This run uses the IHP SG13G2 PDK with a modified .lib file. The gates' delay, capacitance and power values were changed, so the results differ from those of the original IHP SG13G2. The other PDK files (.lef, .gds, wire RC) are unchanged.

File: src/rtl/led_pkg.sv
// Shared constants and types for the LED rotator/fader path.
package led_pkg;

    localparam int LED_N            = 16;
    localparam int FADE_DIV_DEFAULT = 250000;
    localparam int LEVEL_W_DEFAULT  = 4;

    typedef logic [LED_N-1:0] led_vec_t;

endpackage

File: src/rtl/led_fader_chan.sv
// One LED channel: brightness level with fade-out, rendered as PWM against
// the shared counter.
module led_fader_chan #(
    parameter int LEVEL_W = 4
) (
    input  logic               clk,
    input  logic               rst,
    input  logic               enable,
    input  logic               pat,
    input  logic               fade_tick,
    input  logic [LEVEL_W-1:0] pwm_cnt,
    output logic               led_out
);

    localparam logic [LEVEL_W-1:0] LEVEL_MAX = '1;

    logic [LEVEL_W-1:0] level;
    logic [LEVEL_W-1:0] level_next;

    // A lit pattern bit outranks a fade step landing on the same cycle.
    always_comb begin
        level_next = level;
        if (!enable) begin
            level_next = '0;
        end else if (pat) begin
            level_next = LEVEL_MAX;
        end else if (fade_tick && (level != '0)) begin
            level_next = level - LEVEL_W'(1);
        end
    end

    always_ff @(posedge clk) begin
        if (rst) begin
            level   <= '0;
            led_out <= 1'b0;
        end else begin
            level   <= level_next;
            led_out <= enable && (pwm_cnt < level);
        end
    end

endmodule

File: src/rtl/led_fader.sv
// Turns the rotator's LED pattern into per-LED PWM brightness with a
// decaying comet tail behind each lit position.
module led_fader
    import led_pkg::*;
#(
    parameter int FADE_DIV = FADE_DIV_DEFAULT,
    parameter int LEVEL_W  = LEVEL_W_DEFAULT
) (
    input  logic     clk,
    input  logic     rst,
    input  logic     enable,
    input  led_vec_t pattern,
    output led_vec_t led_out
);

    // PWM period is LEVEL_MAX cycles so that level LEVEL_MAX is solidly on.
    localparam logic [LEVEL_W-1:0] PWM_LAST = LEVEL_W'((2 ** LEVEL_W) - 2);
    localparam logic [31:0]        DIV_LAST = 32'(FADE_DIV - 1);

    led_vec_t           pat_q;
    logic [LEVEL_W-1:0] pwm_cnt;
    logic [31:0]        div_cnt;
    logic               fade_tick;

    assign fade_tick = (div_cnt == DIV_LAST);

    always_ff @(posedge clk) begin
        if (rst) begin
            pat_q <= '0;
        end else begin
            pat_q <= pattern;
        end
    end

    // Both counters are parked at zero while disabled so re-enable starts a fresh phase.
    always_ff @(posedge clk) begin
        if (rst || !enable) begin
            pwm_cnt <= '0;
            div_cnt <= '0;
        end else begin
            pwm_cnt <= (pwm_cnt == PWM_LAST) ? '0 : pwm_cnt + LEVEL_W'(1);
            div_cnt <= fade_tick ? '0 : div_cnt + 32'd1;
        end
    end

    for (genvar i = 0; i < LED_N; i++) begin : g_chan
        led_fader_chan #(
            .LEVEL_W(LEVEL_W)
        ) u_chan (
            .clk      (clk),
            .rst      (rst),
            .enable   (enable),
            .pat      (pat_q[i]),
            .fade_tick(fade_tick),
            .pwm_cnt  (pwm_cnt),
            .led_out  (led_out[i])
        );
    end

endmodule

File: config.mk
export PLATFORM = ihp-sg13g2
export DESIGN_NAME = led_fader
export DESIGN_NICKNAME = d
export VERILOG_FILES = /design/src/rtl/led_pkg.sv /design/src/rtl/led_fader_chan.sv /design/src/rtl/led_fader.sv
export SDC_FILE = /design/constraint.sdc
export NUM_CORES = 1
export LEC_CHECK = 0
export BUFFER_PORTS_ARGS = -buffer_cell sg13g2_buf_2
export CORE_MARGIN = 25
export CORE_UTILIZATION = 25
export CTS_CLUSTER_SIZE = 4
export DETAILED_ROUTE_END_ITERATION = 7
export HOLD_SLACK_MARGIN = 0.15
export LIB_FILES = /design/modified/sg13g2_stdcell_typ_1p20V_25C.lib
export PLACE_DENSITY = 0.4
export SLEW_MARGIN = 20
export SYNTH_ARGS = -nofsm -noshare
export SYNTH_HDL_FRONTEND = slang
export SYNTH_SLANG_ARGS = --single-unit
File: constraint.sdc
create_clock -name clk -period 0.95 [get_ports clk]
set_input_delay 0.095 -clock clk [delete_from_list [all_inputs] [get_ports clk]]
set_output_delay 0.095 -clock clk [all_outputs]
set_load 0.02 [all_outputs]
File: ihp-sg13g2_excerpts/config.mk
# Excerpt of ihp-sg13g2/config.mk
# The design's config.mk overrides what is set with ?=.
export DONT_USE_CELLS += \
sg13g2_lgcp_1 \
sg13g2_sighold \
sg13g2_slgcp_1 \
sg13g2_dfrbp_2
export MIN_ROUTING_LAYER    ?= Metal2
export MAX_ROUTING_LAYER    ?= Metal5
File: ihp-sg13g2_excerpts/tech.lef
# Excerpt of ihp-sg13g2/lef/sg13g2_tech.lef
LAYER Metal2
  TYPE ROUTING ;
  DIRECTION VERTICAL ;
  PITCH 0.48 ;
  WIDTH 0.20 ;
END Metal2
LAYER Metal3
  TYPE ROUTING ;
  DIRECTION HORIZONTAL ;
  PITCH 0.42 ;
  WIDTH 0.20 ;
END Metal3
LAYER Metal4
  TYPE ROUTING ;
  DIRECTION VERTICAL ;
  PITCH 0.48 ;
  WIDTH 0.20 ;
END Metal4
LAYER Metal5
  TYPE ROUTING ;
  DIRECTION HORIZONTAL ;
  PITCH 0.42 ;
  WIDTH 0.20 ;
END Metal5
# Excerpt of ihp-sg13g2/lef/sg13g2_stdcell.lef
SITE CoreSite
  CLASS CORE ;
  SIZE 0.48 BY 3.78 ;
END CoreSite
File: ihp-sg13g2_excerpts/setRC.tcl
# Excerpt of ihp-sg13g2/setRC.tcl
# Resistance in kohm and capacitance in pF, per um of wire. Final timing uses extracted values instead.
set_layer_rc -layer Metal2 -resistance 2.53519E-03 -capacitance 1.69121E-04
set_layer_rc -layer Metal3 -resistance 1.54329E-03 -capacitance 1.82832E-04
set_layer_rc -layer Metal4 -resistance 6.31424E-04 -capacitance 1.66454E-04
set_layer_rc -layer Metal5 -resistance 6.84051E-04 -capacitance 8.57431E-05
set_wire_rc -signal -resistance 2.07259E-03 -capacitance 1.73072E-04
set_wire_rc -clock -resistance 2.48603E-03 -capacitance 1.44812E-04
File: ihp-sg13g2_excerpts/modified/cells.lib
/* modified .lib: these are not the original PDK's values */
/* An excerpt, not the whole library; the values are the modified ones that the flow read. It holds,
   for a selection of cell families, the type with the most instances after synthesis of the first
   run. It also covers part of the worst setup path after layout of the first run. Some of that
   path's arcs have their delay table, with only the index points near the path's slews and loads.
   The other tables are samples, cut to their first index points. Other cells, attributes and tables
   are omitted. */
/* /design/modified/sg13g2_stdcell_typ_1p20V_25C.lib (modified) */
library (sg13g2_stdcell_typ_1p20V_25C) {
  delay_model : table_lookup;
  capacitive_load_unit (1,pf);
  leakage_power_unit : "1pW";
  time_unit : "1ns";
  voltage_unit : "1V";
  nom_voltage : 1.2;
  power_lut_template (POWER_7x7ds1) {
    variable_1 : input_transition_time;
    variable_2 : total_output_net_capacitance;
  }
  lu_table_template (TIMING_DELAY_7x7ds1) {
    variable_1 : input_net_transition;
    variable_2 : total_output_net_capacitance;
  }
  power_lut_template (passive_POWER_7x1ds1) {
    variable_1 : input_transition_time;
  }
  cell (sg13g2_a21oi_1) {
    area : 9.072;
    cell_leakage_power : 114.477;
    pin (Y) {
      direction : "output";
      function : "!((A1*A2)+B1)";
      timing () {
        related_pin : "A1";
        timing_sense : negative_unate;
        timing_type : combinational;
        cell_rise (TIMING_DELAY_7x7ds1) {
          index_1 ("0.0186, 0.0966, 0.174");
          index_2 ("0.001, 0.0234");
          values ( \
            "0.022986, 0.0875645", \
            "0.0355974, 0.103469", \
            "0.0425009, 0.116841" \
          );
        }
      }
      internal_power () {
        related_pin : "B1";
        rise_power (POWER_7x7ds1) {
          index_1 ("0.0186, 0.0966, 0.174");
          index_2 ("0.001, 0.0234");
          values ( \
            "0.00328512, 0.00394057", \
            "0.00319805, 0.00357601", \
            "0.00342363, 0.00346388" \
          );
        }
      }
    }
    pin (A1) {
      direction : "input";
      capacitance : 0.0036167;
    }
    pin (A2) {
      direction : "input";
      capacitance : 0.00365939;
    }
    pin (B1) {
      direction : "input";
      capacitance : 0.00345395;
    }
  }
  cell (sg13g2_and4_1) {
    area : 14.5152;
    cell_leakage_power : 86.5881;
    pin (X) {
      direction : "output";
      function : "(A*B*C*D)";
      timing () {
        related_pin : "B";
        timing_sense : positive_unate;
        timing_type : combinational;
        cell_rise (TIMING_DELAY_7x7ds1) {
          index_1 ("0.0186, 0.0966, 0.174");
          index_2 ("0.001, 0.0234");
          values ( \
            "0.118652, 0.196041", \
            "0.146053, 0.223707", \
            "0.167921, 0.246934" \
          );
        }
      }
    }
    pin (A) {
      direction : "input";
      capacitance : 0.00274893;
    }
    pin (B) {
      direction : "input";
      capacitance : 0.00289512;
    }
    pin (C) {
      direction : "input";
      capacitance : 0.00288978;
    }
    pin (D) {
      direction : "input";
      capacitance : 0.00289901;
    }
  }
  cell (sg13g2_and4_2) {
    area : 16.3296;
    pin (X) {
      direction : "output";
      function : "(A*B*C*D)";
      timing () {
        related_pin : "C";
        timing_sense : positive_unate;
        timing_type : combinational;
        cell_rise (TIMING_DELAY_7x7ds1) {
          index_1 ("0.0186, 0.0966, 0.174");
          index_2 ("0.001, 0.0468");
          values ( \
            "0.152615, 0.244413", \
            "0.179586, 0.272061", \
            "0.201374, 0.294919" \
          );
        }
      }
    }
    pin (A) {
      direction : "input";
      capacitance : 0.00275346;
    }
    pin (B) {
      direction : "input";
      capacitance : 0.00289139;
    }
    pin (C) {
      direction : "input";
      capacitance : 0.00288885;
    }
    pin (D) {
      direction : "input";
      capacitance : 0.00289664;
    }
  }
  cell (sg13g2_buf_1) {
    area : 7.2576;
    cell_leakage_power : 75.0156;
    pin (X) {
      direction : "output";
      function : "A";
      timing () {
        related_pin : "A";
        timing_sense : positive_unate;
        timing_type : combinational;
        cell_rise (TIMING_DELAY_7x7ds1) {
          index_1 ("0.0186, 0.0966");
          index_2 ("0.001, 0.0234, 0.039");
          values ( \
            "0.0382697, 0.0887925, 0.122346", \
            "0.0638902, 0.114906, 0.148514" \
          );
        }
      }
    }
    pin (A) {
      direction : "input";
      capacitance : 0.00183335;
    }
  }
  cell (sg13g2_dfrbpq_1) {
    area : 48.9888;
    cell_leakage_power : 490.095;
    pin (Q) {
      direction : "output";
      function : "IQ";
      timing () {
        related_pin : "CLK";
        timing_sense : non_unate;
        timing_type : rising_edge;
        cell_rise (TIMING_DELAY_7x7ds1) {
          index_1 ("0.0186, 0.0966, 0.174");
          index_2 ("0.001, 0.0234, 0.039");
          values ( \
            "0.137555, 0.194969, 0.233087", \
            "0.170617, 0.228538, 0.266758", \
            "0.193206, 0.25102, 0.28923" \
          );
        }
      }
    }
    pin (CLK) {
      direction : "input";
      capacitance : 0.00340671;
      internal_power () {
        rise_power (passive_POWER_7x1ds1) {
          index_1 ("0.0186, 0.0966");
          values ( \
            "0.013698, 0.013219" \
          );
        }
      }
    }
    pin (D) {
      direction : "input";
      capacitance : 0.00174613;
    }
    pin (RESET_B) {
      direction : "input";
      capacitance : 0.00625659;
    }
    ff (IQ,IQN) {
      clear : "RESET_B'";
      clocked_on : "CLK";
      next_state : "D";
    }
  }
  cell (sg13g2_inv_1) {
    area : 5.4432;
    cell_leakage_power : 63.6332;
    pin (Y) {
      direction : "output";
      function : "!(A)";
      timing () {
        related_pin : "A";
        timing_sense : negative_unate;
        timing_type : combinational;
        cell_rise (TIMING_DELAY_7x7ds1) {
          index_1 ("0.0186, 0.0966");
          index_2 ("0.001, 0.0234");
          values ( \
            "0.0133671, 0.055183", \
            "0.0258917, 0.0827964" \
          );
        }
      }
    }
    pin (A) {
      direction : "input";
      capacitance : 0.00249468;
    }
  }
  cell (sg13g2_mux2_1) {
    area : 18.144;
    cell_leakage_power : 155.194;
    pin (X) {
      direction : "output";
      function : "(!S*A0)+(S*A1)";
      timing () {
        related_pin : "A0";
        timing_sense : positive_unate;
        timing_type : combinational;
        cell_rise (TIMING_DELAY_7x7ds1) {
          index_1 ("0.0186, 0.0966");
          index_2 ("0.001, 0.0234");
          values ( \
            "0.0521009, 0.0986729", \
            "0.0755211, 0.122313" \
          );
        }
      }
    }
    pin (A0) {
      direction : "input";
      capacitance : 0.00244688;
    }
    pin (A1) {
      direction : "input";
      capacitance : 0.00253846;
    }
    pin (S) {
      direction : "input";
      capacitance : 0.00444427;
    }
  }
  cell (sg13g2_nand2b_1) {
    area : 9.072;
    cell_leakage_power : 136.335;
    pin (Y) {
      direction : "output";
      function : "!(!A_N*B)";
      timing () {
        related_pin : "A_N";
        timing_sense : positive_unate;
        timing_type : combinational;
        cell_rise (TIMING_DELAY_7x7ds1) {
          index_1 ("0.0186, 0.0966, 0.174");
          index_2 ("0.001, 0.0234");
          values ( \
            "0.0369838, 0.0834697", \
            "0.0606632, 0.107554", \
            "0.0755972, 0.122917" \
          );
        }
      }
    }
    pin (A_N) {
      direction : "input";
      capacitance : 0.00244398;
    }
    pin (B) {
      direction : "input";
      capacitance : 0.00329765;
    }
  }
  cell (sg13g2_nor2_1) {
    area : 7.2576;
    cell_leakage_power : 47.2664;
    pin (Y) {
      direction : "output";
      function : "!(A+B)";
    }
    pin (A) {
      direction : "input";
      capacitance : 0.00273661;
    }
    pin (B) {
      direction : "input";
      capacitance : 0.00262715;
    }
  }
  cell (sg13g2_nor3_1) {
    area : 9.072;
    pin (Y) {
      direction : "output";
      function : "!(A+B+C)";
      timing () {
        related_pin : "C";
        timing_sense : negative_unate;
        timing_type : combinational;
        cell_fall (TIMING_DELAY_7x7ds1) {
          index_1 ("0.0186, 0.0966");
          index_2 ("0.001, 0.0234, 0.039");
          values ( \
            "0.012648, 0.0388527, 0.0564514", \
            "0.0251344, 0.0633048, 0.0825088" \
          );
        }
      }
    }
    pin (A) {
      direction : "input";
      capacitance : 0.00270988;
    }
    pin (B) {
      direction : "input";
      capacitance : 0.00272003;
    }
    pin (C) {
      direction : "input";
      capacitance : 0.00260888;
    }
  }
  cell (sg13g2_o21ai_1) {
    area : 9.072;
    cell_leakage_power : 69.652;
    pin (Y) {
      direction : "output";
      function : "!((A1+A2)*B1)";
      timing () {
        related_pin : "A1";
        timing_sense : negative_unate;
        timing_type : combinational;
        cell_rise (TIMING_DELAY_7x7ds1) {
          index_1 ("0.0186, 0.0966, 0.174");
          index_2 ("0.001, 0.0234, 0.039");
          values ( \
            "0.0581521, 0.194555, 0.287956", \
            "0.082953, 0.222748, 0.316395", \
            "0.0990791, 0.246876, 0.340865" \
          );
        }
      }
      internal_power () {
        related_pin : "B1";
        rise_power (POWER_7x7ds1) {
          index_1 ("0.0186, 0.0966");
          index_2 ("0.001, 0.0234");
          values ( \
            "0.00176066, 0.00229458", \
            "0.00160122, 0.0020492" \
          );
        }
      }
    }
    pin (A1) {
      direction : "input";
      capacitance : 0.0030344;
    }
    pin (A2) {
      direction : "input";
      capacitance : 0.00300654;
    }
    pin (B1) {
      direction : "input";
      capacitance : 0.00288867;
    }
  }
  cell (sg13g2_or2_1) {
    area : 9.072;
    cell_leakage_power : 67.788;
    pin (X) {
      direction : "output";
      function : "(A+B)";
      timing () {
        related_pin : "A";
        timing_sense : positive_unate;
        timing_type : combinational;
        cell_rise (TIMING_DELAY_7x7ds1) {
          index_1 ("0.0186, 0.0966, 0.174");
          index_2 ("0.001, 0.0234, 0.039");
          values ( \
            "0.0349474, 0.0758514, 0.10278", \
            "0.0579888, 0.0992174, 0.126179", \
            "0.0728481, 0.114616, 0.141552" \
          );
        }
      }
    }
    pin (A) {
      direction : "input";
      capacitance : 0.00308594;
    }
    pin (B) {
      direction : "input";
      capacitance : 0.0028714;
    }
  }
  cell (sg13g2_tiehi) {
    area : 7.2576;
    cell_leakage_power : 52.8402;
    pin (L_HI) {
      direction : "output";
      function : "1";
    }
  }
  cell (sg13g2_xnor2_1) {
    area : 14.5152;
    cell_leakage_power : 109.07;
    pin (Y) {
      direction : "output";
      function : "!(A^B)";
      timing () {
        related_pin : "A";
        timing_sense : non_unate;
        timing_type : combinational;
        cell_rise (TIMING_DELAY_7x7ds1) {
          index_1 ("0.0186, 0.0966");
          index_2 ("0.001, 0.0234");
          values ( \
            "0.027742, 0.0950716", \
            "0.0417883, 0.111477" \
          );
        }
      }
    }
    pin (A) {
      direction : "input";
      capacitance : 0.00489096;
    }
    pin (B) {
      direction : "input";
      capacitance : 0.00442683;
    }
  }
}
The following results are with the modified .lib, not the original.
[Yosys cells after proc, flatten, opt, wreduce, memory -nomap -nowiden]
Index checks and enable logic that the tools add are counted.
Storage, ports and cells
  flip-flop bits (word level): 132
  output and inout bits: 16
  input port bits: 19
  logic and storage cells: 173
Cells by class
  bitwise gates (word level): 1
  muxes and demuxes: 32
  reductions and logical operators: 69
  $add $sub $neg: 18
  equality and inequality tests: 2
  order comparisons: 16
Operators with widths (number)
  $mux 4: 32
  $lt 4x4->1: 16
  $reduce_bool 4->1: 16
  $sub 4x1->4 const B: 16
  $add 32x1->32 const B: 1
  $eq 32x18->1 const B: 1
  $logic_and 1x1->1: 32
  $reduce_bool 2->1: 16
  $reduce_or 2->1: 3
  $add 4x1->4 const B: 1
  $eq 4x4->1 const B: 1
  $logic_not 1->1: 1
  $logic_or 1x1->1: 1
  $not 1->1: 1

[Logic depth before layout (Yosys ltp)]
Gate-level depths: netlist of the first run.
  word-level depth: 4
  mapped depth: 9
  depth with buffers taken out: 5

[Modules after synthesis]
From an unflattened synthesis of the first run, not the netlist that was laid out.
Second synthesis, totals
  cell total of the unflattened synthesis: 806
  area total of the unflattened synthesis: 12746.7 um2
Modules (own cells, without submodules)
  led_fader_chan: seq. area each 244.9 um2, times used 16, cells each 36, area an instance 520.7 um2
  led_fader: seq. area each 2547.4 um2, times used 1, cells each 230, area an instance 4416.2 um2

[Worst setup path after synthesis of the first run]
Ideal clock, no wire load.
  kind: reg2reg
  start point: register div_cnt[0]
  end point: register g_chan[2].u_chan.level[1]
  stages on the path, launching flop included: 9
  arrival time: 858 ps
  library setup time: 101 ps
  period minus slack after synthesis: 959 ps
  data required time: 849 ps
  buffers on the path: 3
  path slack: -9 ps
  cells stage by stage: dfrbpq_1 > buf_8 > and4_1 > buf_8 > and4_1 > and3_1 > buf_8 > and4_1 > nor3_1
Between the ends
  cells in the longest elaborated chain, start to end: 3
RTL lines
  start: declaration: line led_fader.sv:22  | logic [31:0] div_cnt;
  start signal: assignment: line led_fader.sv:42  | div_cnt <= fade_tick ? '0 : div_cnt + 32'd1;
  $eq 32x18->1: line led_fader.sv:25  | assign fade_tick = (div_cnt == DIV_LAST);
  $logic_and 1x1->1: line led_fader_chan.sv:27  | end else if (fade_tick && (level != '0)) begin
  $reduce_bool 2->1 (no source line)
  end signal: assignment: line led_fader_chan.sv:37  | level <= level_next;
  end: declaration: line led_fader_chan.sv:17  | logic [LEVEL_W-1:0] level;
No other way between the ends.
A chain may end at the register's enable or synchronous reset.

[Worst setup path after layout of the first run]
  start point: register div_cnt[2]
  end point: register g_chan[2].u_chan.level[1]
Same word-level chain as after synthesis.

[The excerpt's cells in the synthesized netlist of the first run]
Instances and area
  a21oi_1: number 157, area of all instances 1424.3 um2
  dfrbpq_1: number 132, area of all instances 6466.5 um2
  inv_1: number 72, area of all instances 391.9 um2
  o21ai_1: number 69, area of all instances 626.0 um2
  nor2_1: number 65, area of all instances 471.7 um2
  buf_1: number 61, area of all instances 442.7 um2
  nor3_1: number 42, area of all instances 381.0 um2
  nand2b_1: number 36, area of all instances 326.6 um2
  or2_1: number 32, area of all instances 290.3 um2
  xnor2_1: number 17, area of all instances 246.8 um2
  mux2_1: number 14, area of all instances 254.0 um2
  and4_1: number 6, area of all instances 87.1 um2
  and4_2: number 2, area of all instances 32.7 um2
  tiehi: number 1, area of all instances 7.3 um2
  other types (14): number 179, area of all instances 1955.9 um2
  total: number 885, area of all instances 13404.7 um2

[Cell delays on the worst setup path of the routed design of the first run]
With extracted wires. A load is pins plus wire; the timer also models wire resistance, so a delay can differ from the table's value at that load.
Start of the path
  kind: reg2reg
  clock arrival at the launching flip-flop: 0.2504 ns
Arc by arc
  dfrbpq_1: timing arc CLK -> Q, edges rise -> rise, input wire delay 0.0000 ns, input slew 0.0182 ns, fanout 2, load capacitance 0.0088 pF, cell delay 0.1574 ns
  and4_2: timing arc C -> X, edges rise -> rise, input wire delay 0.0001 ns, input slew 0.0402 ns, fanout 3, load capacitance 0.0149 pF, cell delay 0.1879 ns
  buf_1: timing arc A -> X, edges rise -> rise, input wire delay 0.0003 ns, input slew 0.0585 ns, fanout 1, load capacitance 0.0045 pF, cell delay 0.0593 ns
  and4_1: timing arc B -> X, edges rise -> rise, input wire delay 0.0000 ns, input slew 0.0225 ns, fanout 2, load capacitance 0.0080 pF, cell delay 0.1443 ns
  and3_2: timing arc A -> X, edges rise -> rise, input wire delay 0.0000 ns, input slew 0.0524 ns, fanout 4, load capacitance 0.0256 pF, cell delay 0.1621 ns
  and4_1: timing arc C -> X, edges rise -> rise, input wire delay 0.0006 ns, input slew 0.0707 ns, fanout 1, load capacitance 0.0036 pF, cell delay 0.1526 ns
  nor3_1: timing arc C -> Y, edges rise -> fall, input wire delay 0.0000 ns, input slew 0.0379 ns, fanout 1, load capacitance 0.0025 pF, cell delay 0.0177 ns
End of the path
  arrival time: 1.1328 ns
  data required time: 1.0985 ns
  path slack: -0.0344 ns

The following results are with the modified .lib, not the original.
==> results of run 1 <==
## sequential cells by signal (all words and copies together) (netlist names)
register               flops
pwm_cnt                    4
div_cnt                   32
g_chan.u_chan.level       64
g_chan.u_chan.led_out     16
pat_q                     16
## critical path, delay by kind of cell, from the launching register on
kind	cells	cell delay, ns
buf+inv	1	0.06
flops	1	0.16
simple gates	5	0.66
## layout make-up
class | instances | area share, %
tie | 132 | 5.435
sequential | 132 | 36.73
inverter | 72 | 2.224
clock buffer | 53 | 8.863
multi-input combinational | 588 | 33.18
timing repair buffer | 195 | 13.57
## power breakdown
group	internal [mW]	total, mW	switching [mW]
logic	0.392	0.774	0.382
clock network	6.56	8.66	2.10
registers	9.59	9.69	0.106
total	16.5	19.1	2.59
## metrics by stage
stage | instance area, sq um | setup WS, ns
after floorplan | 14360 | 0.002075
final | 17630 | -0.03435
after detailed placement | 14520 | -0.1085
after CTS | 16840 | -0.02508
after global placement | 14520 | -0.08899
after global routing | 17630 | -0.09108
## routing by layer
layer	GRT usage, %	part of all wire, %	up-vias
Metal1	-	-	3487
Metal2	10.16	53	2740
Metal3	7.538	46	48
Metal4	0	0.69	0
Metal5	0	0	-
## layout by cell type (no fill, tap or decap), types with 6 or more instances in the layout
cell / n
a21oi_1: 155
nand2b_1: 36
tiehi: 132
nor2_2: 20
nor4_2: 17
o21ai_1: 69
dlygate4sd3_1: 28
buf_4: 6
or2_1: 32
nor4_1: 8
nand3_1: 11
nor2b_1: 50
nand2_1: 31
buf_16: 25
nor3_1: 41
inv_1: 72
nor2_1: 45
dfrbpq_1: 128
mux2_1: 14
or3_1: 10
buf_2: 57
buf_8: 49
buf_1: 83
nand4_1: 7
xnor2_1: 17
## cell families after synthesis
kind of cell / count (synthesis)
and+or+nand+nor: 325
AOI/OAI and AO/OA: 227
buffers and inverters: 164
DFF: 132
xor gates and xnor gates: 22
muxes: 14
other: 1
## worst max path at each step
stage	depth (start not counted)	to	start	slack [ns]
6_report	6	g_chan[2].u_chan.level[1]$_SDFFE_PP0P_	div_cnt[2]$_SDFF_PP0_	-0.03
5_1_grt	8	div_cnt[31]$_SDFF_PP0_	div_cnt[10]$_SDFF_PP0_	-0.09
4_1_cts	7	g_chan[15].u_chan.level[0]$_SDFFE_PP0P_	div_cnt[14]$_SDFF_PP0_	-0.03
3_5_place_dp	8	div_cnt[24]$_SDFF_PP0_	div_cnt[10]$_SDFF_PP0_	-0.11
3_3_place_gp	7	div_cnt[24]$_SDFF_PP0_	div_cnt[17]$_SDFF_PP0_	-0.09
2_1_floorplan	8	g_chan[2].u_chan.level[1]$_SDFFE_PP0P_	div_cnt[0]$_SDFF_PP0_	0.002
## what timing repair did
| action | CTS | global route |
|---|---|---|
| setup endpoints to repair | 94 | 103 |
| cloned | 0 | 0 |
| setup buffers | 6 | 20 |
| endpoints found under the hold margin | 60 | 1 |
| pin swaps | 27 | 74 |
| hold buffers | 28 | 1 |
| gates resized for setup | 38 | 78 |
## synthesized netlist by cell type
library cell  number  area [sq um]
and3_1             2         25.40
mux2_1            14         254.0
nor3_1            42         381.0
a22oi_1            1         10.85
buf_4             11         159.7
tiehi              1         7.258
nor2b_1           50         453.6
nand2_1           32         232.2
xor2_1             5         72.58
dfrbpq_1         132          6467
o21ai_1           69         626.0
or3_1             10         127.0
or2_1             32         290.3
and4_2             2         32.66
and2_1             3         27.22
and4_1             6         87.09
buf_8             13         306.6
nor4_1            25         272.2
buf_2              7         63.50
nor2_1            65         471.7
buf_1             61         442.7
nand2b_1          36         326.6
nand3_1           11         99.79
a21oi_1          157          1424
xnor2_1           17         246.8
or4_1              2         29.03
nand4_1            7         76.20
inv_1             72         391.9
==> results.ini, run 1 <==
[cells_and_area]
fillerInstances = 3444
fin_cells = 1172
seq_area_sq_um = 6474
drive_above_1_share_pct = 15.87
n_antenna_cell = 0
multi_input_area_sq_um = 5848
area_growth_pct = 31.48
nNetsFinal = 1189
utilization_pct = 33.66

[setup_path]
crit_path_top_delay_cell = and4_2
cp-start-kind = register
crit_top_cell = and4_1
cp.arrival_ns = 1.13
criticalPathCategory = reg2reg
path_cells = and4_2, buf_1, and4_1, and3_2, and4_1, nor3_1
crit_fanout = 4
rr_worst_depth = 6
regToRegSetupSlack_ns = -0.03
worstPathRequired_ns = 1.10
reg2reg_from = div_cnt[2]$_SDFF_PP0_
endpoint_kind = register
timing.rr.end = g_chan[2].u_chan.level[1]$_SDFFE_PP0P_
cpPeakStageDelay_ns = 0.19

[detailed_routing]
wl_per_cell_um = 22.17
metal3WireLength_um = 11970
drt-total-wl_um = 25980
drt-pass1-iter-count = 4
drt_iter0_drc = 278
drc = 0
ant_nets = 0
vias = 6275
route.metal4.wl_um = 178
drt-metal2-wl_um = 13840
vias_per_cell = 5.354

[outcome]
failed_checks = fanout limit, setup timing
outcome = finished, violations left

[sta]
worst_slew_pin_slew_ns = 0.2064
finalMaxSlewViolations = 0
rsz0062_at_grt = yes
skew_ns = 0.006540
setup_slack_ns = -0.03435
layout_min_cycle_time_ns = 0.9843
setup_violations = 31
worst_hold_slack_ns = 0.2247
hold_violations = 0
drv_fanout = 1
max_freq_ghz = 1.016
period_share_pct = 103.6
tns_ns = -0.2688
slew_headroom_pct = 91.77

[cts]
clk_path_buf_depth = 3
numCtsBuffers = 49
cts-htree-levels = 5
path_clk_slew_ns = 0.02
clk_latency_ns = 0.25
cts_num_sinks = 132
root_buffer = buf_8
cts_tree = done

[synthesis]
avgSynthCellArea_sq_um = 15.15
ys_seq_elements = 132
synth_warnings = 1
netlist_area_sq_um = 13400
synthSimpleGateAreaFrac_pct = 21.87
synth_comb_area_leader = simple AND/OR/NAND/NOR gates
synth.mux.area_fraction_pct = 1.895
synth-xor-area-share_pct = 2.382
syn_inst = 885
synth_compound_area_share_pct = 15.38
ys_seq_area_share_pct = 48.24
ys_types = 28

[floorplan]
initial_core_util_pct = 25.60
rows = 60
pin_count = 35
well_tap_count = 0
die_x_um = 281.6
dieArea_sq_um = 79280
core_sq_um = 52360
die_y_um = 281.6

[global_routing]
grt_max_degree = 17
first_global_vias = 6536
grt_pass1_wl_um = 41210
overflow = 0
grtUsageTotal_pct = 4.366
antenna_found_initial = 0

[placement]
dp_cells = 1065
port-buffer-count = 34
dpl.hpwl_um = 18610
globalplace.congestion = 0.4512

[pwr]
ir_drop_v = 0.01673
power.leakage_nw = 2030
power_density_nw_per_um2 = 1085
total_power_mw = 19.12

[hold_path]
hp-start = pattern[11]
hp-class = in2reg
hold_end = pat_q[11]$_SDFF_PP0_
hold-path-cell-count = 3

[flow_run]
cap_violations = 0

(Power assumes the default switching activity.)
==> run 2: changes to the inputs <==
--- a/config.mk
+++ b/config.mk
@@ -6,6 +6,7 @@
 export NUM_CORES = 1
 export LEC_CHECK = 0
 export BUFFER_PORTS_ARGS = -buffer_cell sg13g2_buf_2
+export CORE_ASPECT_RATIO = 0.6
 export CORE_MARGIN = 25
 export CORE_UTILIZATION = 25
 export CTS_CLUSTER_SIZE = 4
The following results are with the modified .lib, not the original.
==> run 2 against run 1 <==
Effect of this change: the flow still finishes with violations (fanout limit, setup timing); clock power increased by 41%; die area increased by 0.96%; core utilization increased by 0.75 points; sequential power about the same; maximum frequency decreased by 1.8%; highest routed layer unchanged; first-iteration DRC count decreased by 24%; final cell count about the same; global-route usage increased by 0.22 points; via count decreased by 2.2%; sequential cell count unchanged; setup slack got worse by 0.018 ns; register-to-register slack got worse by 0.02 ns.
==> results.ini, run 2 (same netlist as run 1, synthesis figures left out) <==
[outcome]
outcome = finished, violations left
failed_checks = fanout limit, setup timing

[sta]
finalMaxSlewViolations = 0
rsz0062_at_grt = yes
skew_ns = 0.01266
period_share_pct = 105.5
drv_fanout = 1
layout_min_cycle_time_ns = 1.002
setup_slack_ns = -0.05228
setup_violations = 39
worst_slew_pin_slew_ns = 0.1917
worst_hold_slack_ns = 0.1989
hold_violations = 0
slew_headroom_pct = 92.35
tns_ns = -0.9646
max_freq_ghz = 0.9977

[detailed_routing]
drc = 0
vias_per_cell = 5.234
wl_per_cell_um = 23.14
drt-total-wl_um = 27150
drt_iter0_drc = 210
ant_nets = 0
drt-pass1-iter-count = 4
vias = 6139

[cells_and_area]
seq_area_sq_um = 6474
n_antenna_cell = 0
final_common_cell = a21oi_1
drive_above_1_share_pct = 15.43
layout_common_cells = 148 x a21oi_1, 132 x tiehi, 128 x dfrbpq_1, 83 x buf_1, 72 x inv_1
fin_cells = 1173
largest-register = g_chan.u_chan.level
largest_register_ffs = 64
area_growth_pct = 35.92
multi_input_area_sq_um = 5748
fillerInstances = 3481
reg_top3 = g_chan.u_chan.level (64), div_cnt (32)
nNetsFinal = 1190

[cts]
cts-htree-levels = 5
clk_path_buf_depth = 3
root_buffer = buf_16
cts_tree = done
numCtsBuffers = 49
clk_latency_ns = 0.21
path_clk_slew_ns = 0.02
cts_num_sinks = 132

[setup_path]
worstPathRequired_ns = 1.05
endpoint_kind = register
reg2reg_from = div_cnt[3]$_SDFF_PP0_
cp-start-kind = register
crit_fanout = 6
rr_worst_depth = 8
cp.arrival_ns = 1.11
timing.rr.end = g_chan[13].u_chan.level[2]$_SDFFE_PP0P_
regToRegSetupSlack_ns = -0.05
criticalPathCategory = reg2reg

[floorplan]
core_sq_um = 52960
well_tap_count = 0
die_x_um = 348.9
initial_core_util_pct = 25.31
die_y_um = 229.4
rows = 47
pin_count = 35
dieArea_sq_um = 80030

[placement]
globalplace.congestion = 0.4737
dp_cells = 1087
dpl.hpwl_um = 20180
port-buffer-count = 34

[global_routing]
overflow = 0
grt_pass1_wl_um = 42010
grt_max_degree = 17
grt.metal4_usage_pct = 0
antenna_found_initial = 0
busiest_layer = Metal3
grt_use_metal3_pct = 9.170
grtUsageTotal_pct = 4.590
metal2_usage_pct = 9.119
first_global_vias = 6597

[pwr]
power_density_nw_per_um2 = 1243
total_power_mw = 22.65
power.leakage_nw = 2039
ir_drop_v = 0.01804

[hold_path]
hold_end = g_chan[2].u_chan.level[1]$_SDFFE_PP0P_
hold-path-cell-count = 4
hp-class = in2reg
hp-start = enable

[flow_run]
cap_violations = 0

[run 2: cell count changes in the layout (fill, tap and decap cells not counted), sizes merged]
cell,previous run,this run
dlygate4sd3,28,17
buf,220,232
[run 2: worst max path at each step]
stage	cells past startpoint	from	end
after global routing	7	div_cnt[23]$_SDFF_PP0_	g_chan[3].u_chan.level[1]$_SDFFE_PP0P_
after floorplan	8	div_cnt[0]$_SDFF_PP0_	g_chan[2].u_chan.level[1]$_SDFFE_PP0P_
final	8	div_cnt[3]$_SDFF_PP0_	g_chan[13].u_chan.level[2]$_SDFFE_PP0P_
after CTS	7	div_cnt[0]$_SDFF_PP0_	g_chan[3].u_chan.level[1]$_SDFFE_PP0P_
after detailed placement	6	div_cnt[3]$_SDFF_PP0_	g_chan[12].u_chan.level[3]$_SDFFE_PP0P_
after global placement	8	div_cnt[3]$_SDFF_PP0_	g_chan[12].u_chan.level[2]$_SDFFE_PP0P_
[run 2: metrics by stage]
step,area (sq um),worst slack [ns],utilization [%]
4_1_cts,17440,-0.02172,32.93
3_3_place_gp,14690,-0.09378,27.75
5_1_grt,18220,-0.09088,34.41
3_5_place_dp,14690,-0.1216,27.75
6_report,18220,-0.05228,34.41
2_1_floorplan,14360,0.002075,-
[run 2: area by class of cell]
cell class,count,area share [%]
sequential,132,35.53
tie,132,5.258
inverter,72,2.151
timing repair buffer,196,13.00
clock buffer,53,12.52
multi-input combinational,588,31.55
[run 2: critical path, stage by stage (launching register included)]
cell	delay [ns]
dfrbpq_1	0.15
and4_2	0.20
buf_1	0.07
nand2_2	0.05
or4_1	0.17
buf_8	0.08
buf_2	0.08
o21ai_1	0.09
a21oi_1	0.04
[run 2: metal layers]
metal   up-vias  wire [um]
Metal5        -          0
Metal4        0         72
Metal3       18      14330
Metal2     2633      12750
Metal1     3488          -
[run 2: report_power, final]
| group | internal [mW] | switching [mW] |
|---|---|---|
| clock | 9.76 | 2.44 |
| sequential | 9.60 | 0.105 |
| combinational | 0.360 | 0.384 |
| total | 19.7 | 2.93 |
[run 2: timing repair]
item,4_1_cts,5_1_grt
hold buffers,17,0
setup endpoints to repair,78,95
gates resized for setup,29,76
endpoints found under the hold margin,19,0
setup buffers,5,16
pin swaps,21,45
==> run 3: changes to the inputs <==
--- a/config.mk
+++ b/config.mk
@@ -18,3 +18,4 @@
 export SYNTH_ARGS = -nofsm -noshare
 export SYNTH_HDL_FRONTEND = slang
 export SYNTH_SLANG_ARGS = --single-unit
+export TNS_END_PERCENT = 50
The following results are with the modified .lib, not the original.
==> run 3 against run 2 <==
Effect of this change: setup slack improved by 0.0019 ns; combinational power fell by 0.8%; largest power group unchanged; sequential cell count did not move; the flow still finishes with violations (fanout limit, setup timing); sequential share of layout area rose by 0.87 points; clock-buffer cell count did not move; via count rose by 0.55%; maximum frequency rose by 0.19%; clock skew barely moved; first-iteration DRC count rose by 10%; die area did not move.
==> results.ini, run 3 (same netlist as run 1, synthesis figures left out) <==
[setup_path]
worstPathRequired_ns = 1.06
crit_buf_inv = 2
cp.arrival_ns = 1.11
crit_fanout = 4
path_cells = and4_2, and4_1, buf_1, and3_2, buf_1, and4_1, nor3_1
cp-start-kind = register
criticalPathCategory = reg2reg
crit_path_top_delay_cell = and4_2
cp_top_family = simple AND/OR/NAND/NOR gates
endpoint_kind = register
cpPeakStageDelay_ns = 0.21

[pwr]
power_density_nw_per_um2 = 1272
combPwrFrac_pct = 3.3
total_power_mw = 22.64
p_seq_share_pct = 42.9
power.leakage_nw = 2055
internal_power_mw = 19.72
p_clk_share_pct = 53.9
ir_drop_v = 0.02075
p_switching_mw = 2.919
swShare_pct = 12.89

[cells_and_area]
area_growth_pct = 32.77
final_common_cell = a21oi_1
drive_above_1_share_pct = 13.92
n_antenna_cell = 0
utilization_pct = 33.61
fillerInstances = 3505
largest_register_ffs = 64
nNetsFinal = 1188
largest-register = g_chan.u_chan.level
reg_top3 = g_chan.u_chan.level (64), div_cnt (32)
fin_cells = 1171
layout_common_cells = 156 x a21oi_1, 132 x tiehi, 125 x dfrbpq_1, 90 x buf_1, 72 x inv_1

[sta]
setup_slack_ns = -0.05034
setup_violations = 14
period_share_pct = 105.3
drv_fanout = 1
rsz0062_at_grt = yes
tns_ns = -0.1333
max_freq_ghz = 0.9997
hold_violations = 0
finalMaxSlewViolations = 0
slew_headroom_pct = 92.50
skew_ns = 0.01269
worst_slew_pin_slew_ns = 0.1880
layout_min_cycle_time_ns = 1.000

[placement]
port-buffer-count = 34
globalplace.congestion = 0.4737
dpl.hpwl_um = 20180
pre_cts_slack_ns = -0.1216
dp_cells = 1087

[cts]
path_clk_slew_ns = 0.02
cts_num_sinks = 132
clk_latency_ns = 0.21
clk_path_buf_depth = 3
cts_tree = done
root_buffer = buf_16
cts-htree-levels = 5
numCtsBuffers = 49

[detailed_routing]
route.metal4.wl_um = 88
vias = 6173
ant_nets = 0
vias_per_cell = 5.272
drc = 0
metal3WireLength_um = 14340
drt-metal2-wl_um = 12510
drt-total-wl_um = 26940
drt-pass1-iter-count = 4
top_layer = Metal4
wl_per_cell_um = 23.00
drt_iter0_drc = 231

[global_routing]
grt_max_degree = 17
overflow = 0
first_global_vias = 6609
grtUsageTotal_pct = 4.585
antenna_found_initial = 0
grt_pass1_wl_um = 41980

[floorplan]
pin_count = 35
dieArea_sq_um = 80030
die_x_um = 348.9
initial_core_util_pct = 25.31
rows = 47
well_tap_count = 0
die_y_um = 229.4
core_sq_um = 52960

[hold_path]
hp-class = in2reg

[flow_run]
cap_violations = 0

[outcome]
outcome = finished, violations left
failed_checks = fanout limit, setup timing

-- run 3: cell types whose count changed in the layout (fill, tap and decap cells not counted) --
cell / delta
buf_1: +7
nor4_2: -4
dfrbpq_1: -3
buf_8: -5
a21oi_2: -8
buf_16: -7
a21oi_1: +8
nor4_1: +4
dfrbpq_2: +3
buf_4: +3
-- run 3: path summary, 6_finish.rpt --
path,from,end,slack [ns],cells after the start
worst min register to register,g_chan[5].u_chan.level[3]$_SDFFE_PP0P_,g_chan[5].u_chan.level[3]$_SDFFE_PP0P_,0.24,2
worst min-delay path,enable,g_chan[2].u_chan.level[1]$_SDFFE_PP0P_,0.20,4
worst max register to register,div_cnt[3]$_SDFF_PP0_,g_chan[2].u_chan.level[1]$_SDFFE_PP0P_,-0.05,7
worst max-delay path,div_cnt[3]$_SDFF_PP0_,g_chan[2].u_chan.level[1]$_SDFFE_PP0P_,-0.05,7
-- run 3: timing repair --
action                                 in CTS  in global routing
resized for setup                          20                 52
setup buffers                               4                 12
endpoints found under the hold margin      16                  4
setup endpoints to repair                  78                 96
hold buffers                               16                  1
pin swaps                                   7                 27
-- run 3: worst register-to-register path, stage by stage (launching register included) --
cell and delay, ns:
dfrbpq_1 0.15, and4_2 0.21, and4_1 0.15, buf_1 0.06, and3_2 0.14, buf_1 0.06
and4_1 0.13, nor3_1 0.02
-- run 3: layer usage --
layer	track usage [%]	up-vias
Metal1	-	3489
Metal2	9.065	2670
Metal3	9.195	14
Metal4	0	0
Metal5	0	-
-- run 3: through the flow --
stage / hold slack [ns] / area [sq um]
after floorplan: 0.1542 / 14360
after global placement: 0.2011 / 14690
after detailed placement: 0.2011 / 14690
after CTS: 0.1828 / 17340
after global routing: 0.1617 / 17800
final: 0.1977 / 17800
-- run 3: layout make-up --
| type | instances | area (sq um) | share of cell area (%) |
|---|---|---|---|
| tie cells | 132 | 958.0 | 5.383 |
| multi-input cells | 588 | 5661 | 31.81 |
| repair buffers | 194 | 2027 | 11.39 |
| clock buffers | 53 | 2281 | 12.81 |
| flip-flops and latches | 132 | 6479 | 36.41 |
| inverters | 72 | 391.9 | 2.202 |
-- run 3: power groups by stage --
stage          logic, mW  registers, mW  clock network, mW
6_report           0.738           9.70               12.2
5_1_grt            0.834           9.72               12.6
4_1_cts            0.721           9.70               12.3
3_5_place_dp       0.667           9.75                  0
3_3_place_gp       0.669           9.75                  0
2_1_floorplan      0.540           9.70                  0
